==> src/rtl/jk_input_conditioner_if.sv <==
// Signal bundle between the raw J/K pins and the conditioned J/K levels and strobes.
// The conditioner takes the slave view; whoever drives the raw pins takes the master view.
interface jk_input_conditioner_if;
    logic J_raw;
    logic K_raw;
    logic J;
    logic K;
    logic J_rise;
    logic K_rise;
    logic change;

    modport master (
        output J_raw, K_raw,
        input  J, K, J_rise, K_rise, change
    );

    modport slave (
        input  J_raw, K_raw,
        output J, K, J_rise, K_rise, change
    );
endinterface

==> src/rtl/jk_input_conditioner.sv <==
// Synchronises and debounces the raw J/K switch inputs. It presents settled levels plus
// one-cycle strobes for each accepted change. Channel 0 is J and channel 1 is K.
module jk_input_conditioner #(
    parameter int unsigned DB_CYCLES = 1000000,
    parameter int unsigned CNT_W     = 20
) (
    input  logic                    clk,
    input  logic                    Clear_n,
    jk_input_conditioner_if.slave   bus
);

    typedef enum logic {
        STABLE = 1'b0,
        COUNT  = 1'b1
    } db_state_e;

    localparam logic [CNT_W-1:0] CNT_ONE  = CNT_W'(1);
    localparam logic [CNT_W-1:0] CNT_LAST = CNT_W'(DB_CYCLES - 1);

    logic [1:0] raw;
    logic [1:0] level;
    logic [1:0] rise;
    logic [1:0] update;
    logic       change_q;

    assign raw = {bus.K_raw, bus.J_raw};

    for (genvar i = 0; i < 2; i++) begin : g_ch
        logic            s1_q;
        logic            s2_q;
        logic            out_q;
        logic            out_d;
        logic            rise_q;
        logic            upd;
        db_state_e       state_q;
        db_state_e       state_d;
        logic [CNT_W-1:0] cnt_q;
        logic [CNT_W-1:0] cnt_d;

        // NOTE: sequential state uses non-blocking assignments so every flop samples
        // pre-edge values; the synchroniser chain depends on this to stay two deep.
        always_ff @(posedge clk or negedge Clear_n) begin
            if (!Clear_n) begin
                s1_q    <= 1'b0;
                s2_q    <= 1'b0;
                state_q <= STABLE;
                cnt_q   <= '0;
                out_q   <= 1'b0;
                rise_q  <= 1'b0;
            end else begin
                s1_q    <= raw[i];
                s2_q    <= s1_q;
                state_q <= state_d;
                cnt_q   <= cnt_d;
                out_q   <= out_d;
                rise_q  <= upd & s2_q;
            end
        end

        // NOTE: every combinational output gets a default before the case so no path
        // leaves it unassigned, which would otherwise infer a latch.
        always_comb begin
            state_d = state_q;
            cnt_d   = cnt_q;
            out_d   = out_q;
            upd     = 1'b0;
            case (state_q)
                STABLE: begin
                    if (s2_q != out_q) begin
                        if (DB_CYCLES == 1) begin
                            out_d = s2_q;
                            upd   = 1'b1;
                        end else begin
                            state_d = COUNT;
                            cnt_d   = CNT_ONE;
                        end
                    end
                end
                COUNT: begin
                    // A bounce back to the current level throws away the partial count.
                    if (s2_q == out_q) begin
                        state_d = STABLE;
                        cnt_d   = '0;
                    end else if (cnt_q == CNT_LAST) begin
                        out_d   = s2_q;
                        upd     = 1'b1;
                        state_d = STABLE;
                        cnt_d   = '0;
                    end else begin
                        cnt_d = cnt_q + CNT_ONE;
                    end
                end
            endcase
        end

        assign level[i]  = out_q;
        assign rise[i]   = rise_q;
        assign update[i] = upd;
    end

    // Simultaneous updates on both channels collapse into one pulse.
    always_ff @(posedge clk or negedge Clear_n) begin
        if (!Clear_n) begin
            change_q <= 1'b0;
        end else begin
            change_q <= |update;
        end
    end

    assign bus.J      = level[0];
    assign bus.K      = level[1];
    assign bus.J_rise = rise[0];
    assign bus.K_rise = rise[1];
    assign bus.change = change_q;

endmodule

==> src/flat_wrapper.sv <==
// flat-port wrapper written by rule: the top's interface ports become plain ports
module jk_input_conditioner_flat 
#(
    parameter int unsigned DB_CYCLES = 1000000,
    parameter int unsigned CNT_W     = 20
)
  (clk, Clear_n, bus_J_raw, bus_K_raw, bus_J, bus_K, bus_J_rise, bus_K_rise, bus_change);
  jk_input_conditioner_if bus_i ();
  input  logic clk;
  input  logic Clear_n;
  input wire logic [$bits(bus_i.J_raw)-1:0] bus_J_raw;
  input wire logic [$bits(bus_i.K_raw)-1:0] bus_K_raw;
  output wire logic [$bits(bus_i.J)-1:0] bus_J;
  output wire logic [$bits(bus_i.K)-1:0] bus_K;
  output wire logic [$bits(bus_i.J_rise)-1:0] bus_J_rise;
  output wire logic [$bits(bus_i.K_rise)-1:0] bus_K_rise;
  output wire logic [$bits(bus_i.change)-1:0] bus_change;
  assign bus_i.J_raw = bus_J_raw;
  assign bus_i.K_raw = bus_K_raw;
  assign bus_J = bus_i.J;
  assign bus_K = bus_i.K;
  assign bus_J_rise = bus_i.J_rise;
  assign bus_K_rise = bus_i.K_rise;
  assign bus_change = bus_i.change;
  jk_input_conditioner #(.DB_CYCLES(DB_CYCLES), .CNT_W(CNT_W)) u_core (.clk(clk), .Clear_n(Clear_n), .bus(bus_i));
endmodule
==> config.mk <==
export PLATFORM = ihp-sg13g2
export DESIGN_NAME = jk_input_conditioner_flat
export DESIGN_NICKNAME = d
export VERILOG_FILES = /design/src/rtl/jk_input_conditioner_if.sv /design/src/rtl/jk_input_conditioner.sv /design/src/flat_wrapper.sv
export SDC_FILE = /design/constraint.sdc
export NUM_CORES = 1
export LEC_CHECK = 0
export BUFFER_PORTS_ARGS = -buffer_cell sg13g2_buf_2
export CORE_MARGIN = 20
export CORE_UTILIZATION = 50
export DETAILED_ROUTE_END_ITERATION = 8
export PLACE_DENSITY_LB_ADDON = 0.05
export SYNTH_ARGS = -nofsm -noshare
export SYNTH_HDL_FRONTEND = slang
export SYNTH_SLANG_ARGS = --single-unit
==> constraint.sdc <==
create_clock -name clk -period 2.61 [get_ports clk]
set_input_delay 0.1305 -clock clk [delete_from_list [all_inputs] [get_ports clk]]
set_output_delay 0.1305 -clock clk [all_outputs]
set_load 0.02 [all_outputs]
==> impl_metrics.py, run 1 <==
metrics = {
    "run_status": {
        "outcome": "finished clean",
    },
    "final_layout": {
        "diodes": 0,
        "final_layout_size_suffix_gt1_share_pct": 5.983,
        "final_core_util_pct": 56.35,
        "layout_commonest_cell": "dfrbpq_1",
        "fin_cells": 351,
        "area_growth_pct": 6.191,
        "fillers": 525,
        "regArea_um2": 2498,
        "multi_input_comb_area_um2": 2266,
        "final_nets": 352,
        "mostFrequentLayoutCells": "51 x dfrbpq_1, 40 x o21ai_1, 35 x nand3_1",
    },
    "sta": {
        "max_slew_margin_pct": 83.86,
        "hold_viol_final": 0,
        "clock_skew_ns": 0.006672,
        "fin_tns_setup_ns": 0,
        "final-max-slew-violation-count": 0,
        "fin_hold_ws_ns": 0.06990,
        "rsz0062_at_grt": "no",
        "min_period_over_period_pct": 65.17,
        "drv_fanout": 0,
        "min_period_ns": 1.701,
        "worstMarginPinSlew_ns": 0.4047,
        "max_freq_mhz": 587.9,
        "finalSetupViolations": 0,
    },
    "routing": {
        "first_pass_iters": 4,
        "wire_per_inst_um": 22.53,
        "metal3WireLength_um": 3216,
        "antenna_left": 0,
        "num_vias": 2361,
        "drt-initial-drc-count": 134,
        "metal4_length_um": 129,
        "metal2Wirelength_um": 4562,
        "highest_layer": "Metal4",
        "viasPerCell": 6.726,
        "finalWirelength_um": 7908,
        "drc": 0,
    },
    "die": {
        "start_util_pct": 53.06,
        "num_rows": 25,
        "pin_count": 9,
        "fp.coreArea_um2": 9390,
        "die-area_um2": 19550,
        "die_x_um": 139.8,
        "tapCellCount": 0,
        "die_y_um": 139.8,
    },
    "grt": {
        "grt_usage_pct": 5.827,
        "grt_first_pass_wirelength_um": 13200,
        "grt_pass1_vias": 2261,
        "antenna_found_initial": 0,
        "grt_max_degree": 9,
        "grt-ovfl-total": 0,
    },
    "cts": {
        "clockBufferDepth": 2,
        "root_buffer": "buf_4",
        "cts.clk_slew.worst_paths_ns": 0.05,
        "cts_sinks": 51,
        "cts_max_level": 3,
        "cts_resized": 0,
        "cts_buffers": 9,
        "cts_tree": "done",
        "cts.hold.buffers_added": 2,
        "insertion_delay_ns": 0.24,
        "postCtsSetupBuffers": 0,
    },
    "run": {
        "drv_cap": 0,
    },
    "worst_setup_path": {
        "arrival_ns": 1.83,
        "worstReg2RegStart": "u_core.g_ch[0].cnt_q[0]",
        "cp_data_required_time_ns": 2.74,
        "crit_type": "reg2reg",
        "cp-start-kind": "flip-flop",
        "crit_fanout": 8,
        "endpoint_kind": "flip-flop",
        "critPathLaunch": "u_core.g_ch[0].cnt_q[0]",
    },
    "place": {
        "gp_congestion": 0.4608,
        "dp.cells": 335,
        "io_buffers": 8,
        "hpwl_um": 5616,
    },
    "power": {
        "power_w": 0.001450,
        "p_per_area_nw_per_um2": 274.0,
        "ir_drop_mv": 1.677,
        "p_int_w": 0.001222,
        "swShare_pct": 15.69,
        "p_clk_share_pct": 21.3,
        "comb_power_share_pct": 3.8,
        "p_sw_w": 0.0002275,
        "power_frac_seq_pct": 75.0,
        "power_leakage_nw": 274.9,
    },
    "yosys": {
        "ys_ff_latch": 51,
        "synth.avg_cell_area_um2": 15.67,
        "netlist_area_um2": 4982,
        "synth_seq_area_share_pct": 50.15,
        "syn-instance-count": 318,
        "yosysUniqueCellTypes": 30,
        "yosysWarningCount": 1,
        "synth_fp_nets": 322,
        "ys.flop_type": "dfrbpq_1",
    },
    "min_path": {
        "timing.hold.worst.class": "in2async",
    },
}
power groups by stage:
stage / combinational, W / clock, W / sequential, W
floorplan: 0.0000303 / 0 / 0.00110
global route: 0.0000615 / 0.000345 / 0.00109
CTS: 0.0000548 / 0.000321 / 0.00109
detailed placement: 0.0000524 / 0 / 0.00110
finish: 0.0000544 / 0.000308 / 0.00109
global placement: 0.0000521 / 0 / 0.00110
state kept, by name, indices dropped and copies added (netlist names):
register / flops
u_core.g_ch.cnt_q: 40
u_core.bus.J_rise: 1
u_core.bus.J: 1
u_core.bus.K_rise: 1
u_core.g_ch.s2_q: 2
u_core.bus.change: 1
u_core.g_ch.state_q: 2
u_core.bus.K: 1
u_core.g_ch.s1_q: 2
stage by stage:
stage	cell area [um^2]	setup slack (ns)
floorplan	4982	1.355
CTS	5291	0.9272
finish	5291	0.9090
detailed placement	5100	0.9381
global route	5291	0.7462
global placement	5100	1.015
cells in the mapped netlist, types with 4 or more instances:
cell type | count | area [um^2]
nor4_1 | 6 | 65.32
and2_1 | 9 | 81.65
inv_1 | 15 | 81.65
nand2_1 | 30 | 217.7
and4_1 | 8 | 116.1
a22oi_1 | 5 | 54.24
nand3_1 | 35 | 317.5
nor2_1 | 25 | 181.4
nand4_1 | 22 | 239.5
o21ai_1 | 40 | 362.9
buf_1 | 11 | 79.83
dfrbpq_1 | 51 | 2498
and3_1 | 6 | 76.20
nor3_1 | 4 | 36.29
a21oi_1 | 23 | 208.7
routing by layer:
metal	GRT usage, %	vias to the layer above
Metal3	8.487	25
Metal5	0	-
Metal2	15.73	1088
Metal1	-	1248
Metal4	0	0
critical path, stage by stage (launching register included):
cell and delay [ns]:
dfrbpq_1 0.26, nand4_1 0.39, nor4_2 0.38, buf_1 0.21, nand4_1 0.16, or3_1 0.16, nand3_1 0.04
cell families after synthesis:
logic type	after synthesis	synth area share, %
buffers and inverters	31	4.370
AND/OR/NAND/NOR	160	30.48
XOR/XNOR	4	1.165
multiplexers	2	0.7284
flip-flops	51	50.15
AO/OA/AOI/OAI	70	13.11
final timing paths:
path	slack (ns)	to	cells past startpoint
max	0.91	u_core.g_ch[0].cnt_q[15]	6
min in group clk	0.20	u_core.g_ch[0].s2_q	0
min reg2reg	0.20	u_core.g_ch[0].s2_q	0
max in group asynchronous	2.00	u_core.bus.J	3
max reg2reg	0.91	u_core.g_ch[0].cnt_q[15]	6
min	0.07	u_core.g_ch[0].cnt_q[16]	1
cell type report:
type / instances / share of cell area, %
clock buffer: 9 / 2.469
clock inverter: 5 / 0.5144
inverter: 15 / 1.543
multi-input combinational: 236 / 42.83
sequential: 51 / 47.22
timing repair buffer: 35 / 5.418
No activity file was read; power rests on OpenSTA's default activity.
==> run 2: changes to the inputs <==
==> constraint.sdc (replaced) <==
create_clock -name clk -period 1.6 [get_ports clk]
set_input_delay 0.08 -clock clk [delete_from_list [all_inputs] [get_ports clk]]
set_output_delay 0.08 -clock clk [all_outputs]
set_load 0.02 [all_outputs]
==> run 2 against run 1 <==
Critical path depth increased by 1; global-route usage barely moved; core utilization grew 0.81 points; via count up 0.97%; critical endpoint is now u_core.g_ch[1].cnt_q[12]; sequential cell count did not move; highest routed layer unchanged; count of clock-buffer cells in the layout unchanged; sequential power grew 62%; non-clock buffer count rose by 10; clock skew is 0.0016 ns lower; wire length shrank 1.8%; register-to-register slack got worse by 0.67 ns.
==> impl_metrics.py, run 2 (synthesis results as in run 1) <==
metrics = {
    "run_status": {
        "outcome": "finished clean",
    },
    "cts": {
        "clockBufferDepth": 2,
        "cts.clk_slew.worst_paths_ns": 0.05,
        "cts_sinks": 51,
        "insertion_delay_ns": 0.23,
        "cts_max_level": 3,
        "cts_buffers": 9,
        "postCtsSetupBuffers": 0,
        "cts_tree": "done",
        "root_buffer": "buf_4",
        "cts_resized": 0,
    },
    "final_layout": {
        "layout_commonest_cell": "dfrbpq_1",
        "mostFrequentLayoutCells": "51 x dfrbpq_1, 40 x o21ai_1, 35 x nand3_1",
        "largest_reg_flops": 40,
        "diodes": 0,
        "regMostFlops": "u_core.g_ch.cnt_q",
        "final_core_util_pct": 57.16,
        "final_layout_size_suffix_gt1_share_pct": 6.371,
        "final_nets": 362,
        "fillers": 509,
        "design_area_um2": 5367,
        "area_growth_pct": 7.720,
    },
    "routing": {
        "metal2Wirelength_um": 4436,
        "first_pass_iters": 4,
        "antenna_left": 0,
        "metal3WireLength_um": 3210,
        "drc": 0,
        "metal4_length_um": 118,
        "drt-initial-drc-count": 154,
        "viasPerCell": 6.604,
        "num_vias": 2384,
        "wire_per_inst_um": 21.51,
        "finalWirelength_um": 7765,
    },
    "worst_setup_path": {
        "arrival_ns": 1.48,
        "worstReg2RegStart": "u_core.g_ch[1].cnt_q[0]",
        "crit_fanout": 8,
        "endpoint_kind": "flip-flop",
        "reg2reg_setup_slack_ns": 0.24,
        "worstPathCellList": "and4_1 -> buf_1 -> and4_1 -> buf_1 -> a21oi_1 -> o21ai_1 -> o21ai_1",
        "cp_data_required_time_ns": 1.72,
        "cp_slowest_cell": "and4_1",
        "critPathMaxStageDelay_ns": 0.27,
        "critPathLaunch": "u_core.g_ch[1].cnt_q[0]",
        "crit_type": "reg2reg",
        "cp-start-kind": "flip-flop",
    },
    "sta": {
        "hold_viol_final": 0,
        "rsz0062_at_grt": "no",
        "fin_hold_ws_ns": 0.06609,
        "final-max-slew-violation-count": 0,
        "worstMarginPinSlew_ns": 0.3380,
        "max_freq_mhz": 733.2,
        "worst_slack_ns": 0.2362,
        "drv_fanout": 0,
        "max_slew_margin_pct": 86.52,
        "fin_tns_setup_ns": 0,
        "finalSetupViolations": 0,
        "min_period_ns": 1.364,
        "clock_skew_ns": 0.005063,
        "min_period_over_period_pct": 85.24,
    },
    "grt": {
        "grt_first_pass_wirelength_um": 13160,
        "grt_usage_pct": 5.781,
        "antenna_found_initial": 0,
        "grt-ovfl-total": 0,
        "grt_max_degree": 9,
        "grt_pass1_vias": 2251,
    },
    "power": {
        "ir_drop_mv": 3.765,
        "p_per_area_nw_per_um2": 440.0,
        "power_leakage_nw": 272.6,
    },
    "place": {
        "place_area_um2": 5176,
        "io_buffers": 8,
        "hpwl_um": 5790,
        "dp_slack_ns": 0.2810,
        "gp_congestion": 0.4608,
    },
    "die": {
        "start_util_pct": 53.06,
        "fp.coreArea_um2": 9390,
        "die_x_um": 139.8,
        "die-area_um2": 19550,
        "num_rows": 25,
        "die_y_um": 139.8,
        "pin_count": 9,
        "tapCellCount": 0,
    },
    "min_path": {
        "timing.hold.worst.class": "in2async",
    },
    "run": {
        "drv_cap": 0,
    },
}
==> run 2: changes by cell type in the layout (fill, tap and decap cells not counted) <==
| cell | before | now |
|---|---|---|
| buf_2 | 8 | 10 |
| buf_1 | 25 | 33 |
==> run 2: area by class of cell <==
class	count	area, um^2	area share [%]
Sequential cell	51	2498	46.55
Multi-Input combinational cell	236	2266	42.22
Timing Repair Buffer	45	362.9	6.761
Clock buffer	9	130.6	2.434
Inverter	15	81.65	1.521
Clock inverter	5	27.22	0.5071
==> run 2: timing repair <==
action,in CTS,in global routing
hold buffers,2,0
endpoints found under the hold margin,2,0
endpoints found under the setup margin,0,0
==> run 2: worst max-delay path, delay by kind of cell, from the launching register on <==
| kind | cells | cell delay, ns |
|---|---|---|
| and+or+nand+nor | 2 | 0.46 |
| buffers and inverters | 2 | 0.31 |
| AOI/OAI and AO/OA | 3 | 0.24 |
| DFF | 1 | 0.24 |
==> run 2: report_power, final <==
part | total [W] | internal, W | switching (W)
combinational | 0.0000958 | 0.0000305 | 0.0000653
sequential | 0.00177 | 0.00175 | 0.0000196
clock | 0.000496 | 0.000217 | 0.000279
==> run 2: stage by stage <==
step	power (W)	instances
global placement	0.001886	345
global route	0.002442	361
floorplan	0.001843	318
detailed placement	0.001887	345
finish	0.002361	361
CTS	0.002379	361
==> run 2: worst paths after layout <==
check,endpoint,cells after the start
worst max-delay path,u_core.g_ch[1].cnt_q[12],7
worst min-delay path,u_core.g_ch[0].cnt_q[15],1
worst max register to register,u_core.g_ch[1].cnt_q[12],7
worst min register to register,u_core.g_ch[1].s2_q,0
max in group asynchronous,u_core.g_ch[1].cnt_q[19],3
min in group clk,u_core.g_ch[1].s2_q,0
==> run 2: layer usage <==
layer	share of wire, %	vias up	GRT usage (%)
Metal1	-	1266	-
Metal5	0	-	0
Metal2	57	1081	15.16
Metal3	41	37	8.758
Metal4	1.5	0	0
==> run 3: changes to the inputs <==
==> constraint.sdc (replaced) <==
create_clock -name clk -period 1.7 [get_ports clk]
set_input_delay 0.085 -clock clk [delete_from_list [all_inputs] [get_ports clk]]
set_output_delay 0.085 -clock clk [all_outputs]
set_load 0.02 [all_outputs]
==> run 3 against run 2 <==
Cell count fell by 1.1%; clock skew rose by 0.00096 ns; sequential share of layout area rose by 0.27 points; die area did not move; sequential power fell by 6%; clock power fell by 6.5%; wire length rose by 3.4%; critical path type unchanged; largest power group unchanged.
==> impl_metrics.py, run 3 (synthesis results as in run 1) <==
metrics = {
    "worst_setup_path": {
        "reg2reg_setup_slack_ns": 0.30,
        "worstReg2RegStart": "u_core.g_ch[0].cnt_q[0]",
        "crit_type": "reg2reg",
        "crit_fanout": 8,
        "arrival_ns": 1.52,
        "critPathLaunch": "u_core.g_ch[0].cnt_q[0]",
        "endpoint_kind": "flip-flop",
        "cp_data_required_time_ns": 1.81,
        "r2r_cells": 6,
        "cp-start-kind": "flip-flop",
    },
    "sta": {
        "worst_slack_ns": 0.2959,
        "min_period_over_period_pct": 82.60,
        "clock_skew_ns": 0.006024,
        "hold_viol_final": 0,
        "rsz0062_at_grt": "no",
        "worstMarginPinSlew_ns": 0.3336,
        "max_freq_mhz": 712.2,
        "min_period_ns": 1.404,
        "final-max-slew-violation-count": 0,
        "finalSetupViolations": 0,
        "max_slew_margin_pct": 86.70,
        "fin_tns_setup_ns": 0,
        "drv_fanout": 0,
    },
    "cts": {
        "cts_buffers": 9,
        "insertion_delay_ns": 0.24,
        "postCtsSetupBuffers": 0,
        "root_buffer": "buf_4",
        "cts.clk_slew.worst_paths_ns": 0.05,
        "cts_resized": 0,
        "cts.hold.buffers_added": 2,
        "clockBufferDepth": 2,
        "cts_sinks": 51,
        "cts_max_level": 3,
        "cts_tree": "done",
    },
    "grt": {
        "grt_first_pass_wirelength_um": 13460,
        "grt_max_degree": 9,
        "antenna_found_initial": 0,
        "grt_usage_pct": 5.951,
        "grt_pass1_vias": 2272,
        "grt-ovfl-total": 0,
    },
    "final_layout": {
        "final_layout_size_suffix_gt1_share_pct": 6.162,
        "diodes": 0,
        "layout_commonest_cell": "dfrbpq_1",
        "area_growth_pct": 7.101,
        "final_nets": 358,
        "fillers": 526,
        "regMostFlops": "u_core.g_ch.cnt_q",
        "largest_reg_flops": 40,
        "mostFrequentLayoutCells": "51 x dfrbpq_1, 40 x o21ai_1, 35 x nand3_1",
    },
    "die": {
        "tapCellCount": 0,
        "fp.coreArea_um2": 9390,
        "die-area_um2": 19550,
        "start_util_pct": 53.06,
        "pin_count": 9,
        "die_x_um": 139.8,
        "num_rows": 25,
        "die_y_um": 139.8,
    },
    "run_status": {
        "outcome": "finished clean",
    },
    "min_path": {
        "timing.hold.worst.class": "in2async",
    },
    "run": {
        "drv_cap": 0,
    },
    "place": {
        "dp_slack_ns": 0.2981,
        "io_buffers": 8,
        "hpwl_um": 5857,
        "gp_congestion": 0.4607,
    },
    "power": {
        "p_per_area_nw_per_um2": 415.8,
        "ir_drop_mv": 2.010,
        "power_leakage_nw": 270.9,
    },
    "routing": {
        "first_pass_iters": 4,
        "wire_per_inst_um": 22.48,
        "finalWirelength_um": 8026,
        "antenna_left": 0,
        "drt-initial-drc-count": 132,
        "drc": 0,
        "num_vias": 2401,
        "viasPerCell": 6.725,
    },
}
-- run 3: cell count changes in the layout (fill, tap and decap cells not counted), sizes merged --
cell,previous run,this run
buf,52,48
-- run 3: area by class of cell --
type | instances | area, um^2 | share of cell area [%]
Sequential cell | 51 | 2498 | 46.82
Multi-Input combinational cell | 236 | 2266 | 42.47
Inverter | 15 | 81.65 | 1.530
Clock buffer | 9 | 130.6 | 2.448
Clock inverter | 5 | 27.22 | 0.5100
Timing Repair Buffer | 41 | 332.0 | 6.222
-- run 3: metal layers --
| metal | vias to the layer above | wire length, um | GRT usage (%) |
|---|---|---|---|
| Metal1 | 1263 | - | - |
| Metal2 | 1077 | 4534 | 16.61 |
| Metal3 | 61 | 3187 | 8.252 |
| Metal4 | 0 | 304 | 0 |
| Metal5 | - | 0 | 0 |
-- run 3: per-stage QoR --
stage,area (um^2),utilization (%),instances,power [W],hold WS [ns]
after floorplan,4982,-,318,0.001734,0.1172
after global placement,5146,54.80,341,0.001774,0.1767
after detailed placement,5146,54.80,341,0.001775,0.1761
after CTS,5336,56.83,357,0.002235,0.08728
after global routing,5336,56.83,357,0.002293,0.07880
final,5336,56.83,357,0.002219,0.08851
-- run 3: path summary, 6_finish.rpt --
| path | to |
|---|---|
| min | u_core.g_ch[0].cnt_q[3] |
| max | u_core.g_ch[0].cnt_q[17] |
| max in group asynchronous | u_core.g_ch[1].cnt_q[8] |
| min reg2reg | u_core.g_ch[1].s2_q |
| max reg2reg | u_core.g_ch[0].cnt_q[17] |
| min in group clk | u_core.g_ch[1].s2_q |
-- run 3: power breakdown --
part,total (W),switching (W),internal (W)
combinational,0.0000856,0.0000582,0.0000274
clock,0.000464,0.000260,0.000204
sequential,0.00167,0.0000216,0.00165
total,0.00222,0.000340,0.00188
-- run 3: critical path, cell delays in order, from the launching register on --
cell and delay (ns):
dfrbpq_1 0.25, nand4_1 0.23, buf_1 0.17, nor3_1 0.26, and3_1 0.20, nand4_1 0.12, o21ai_1 0.05
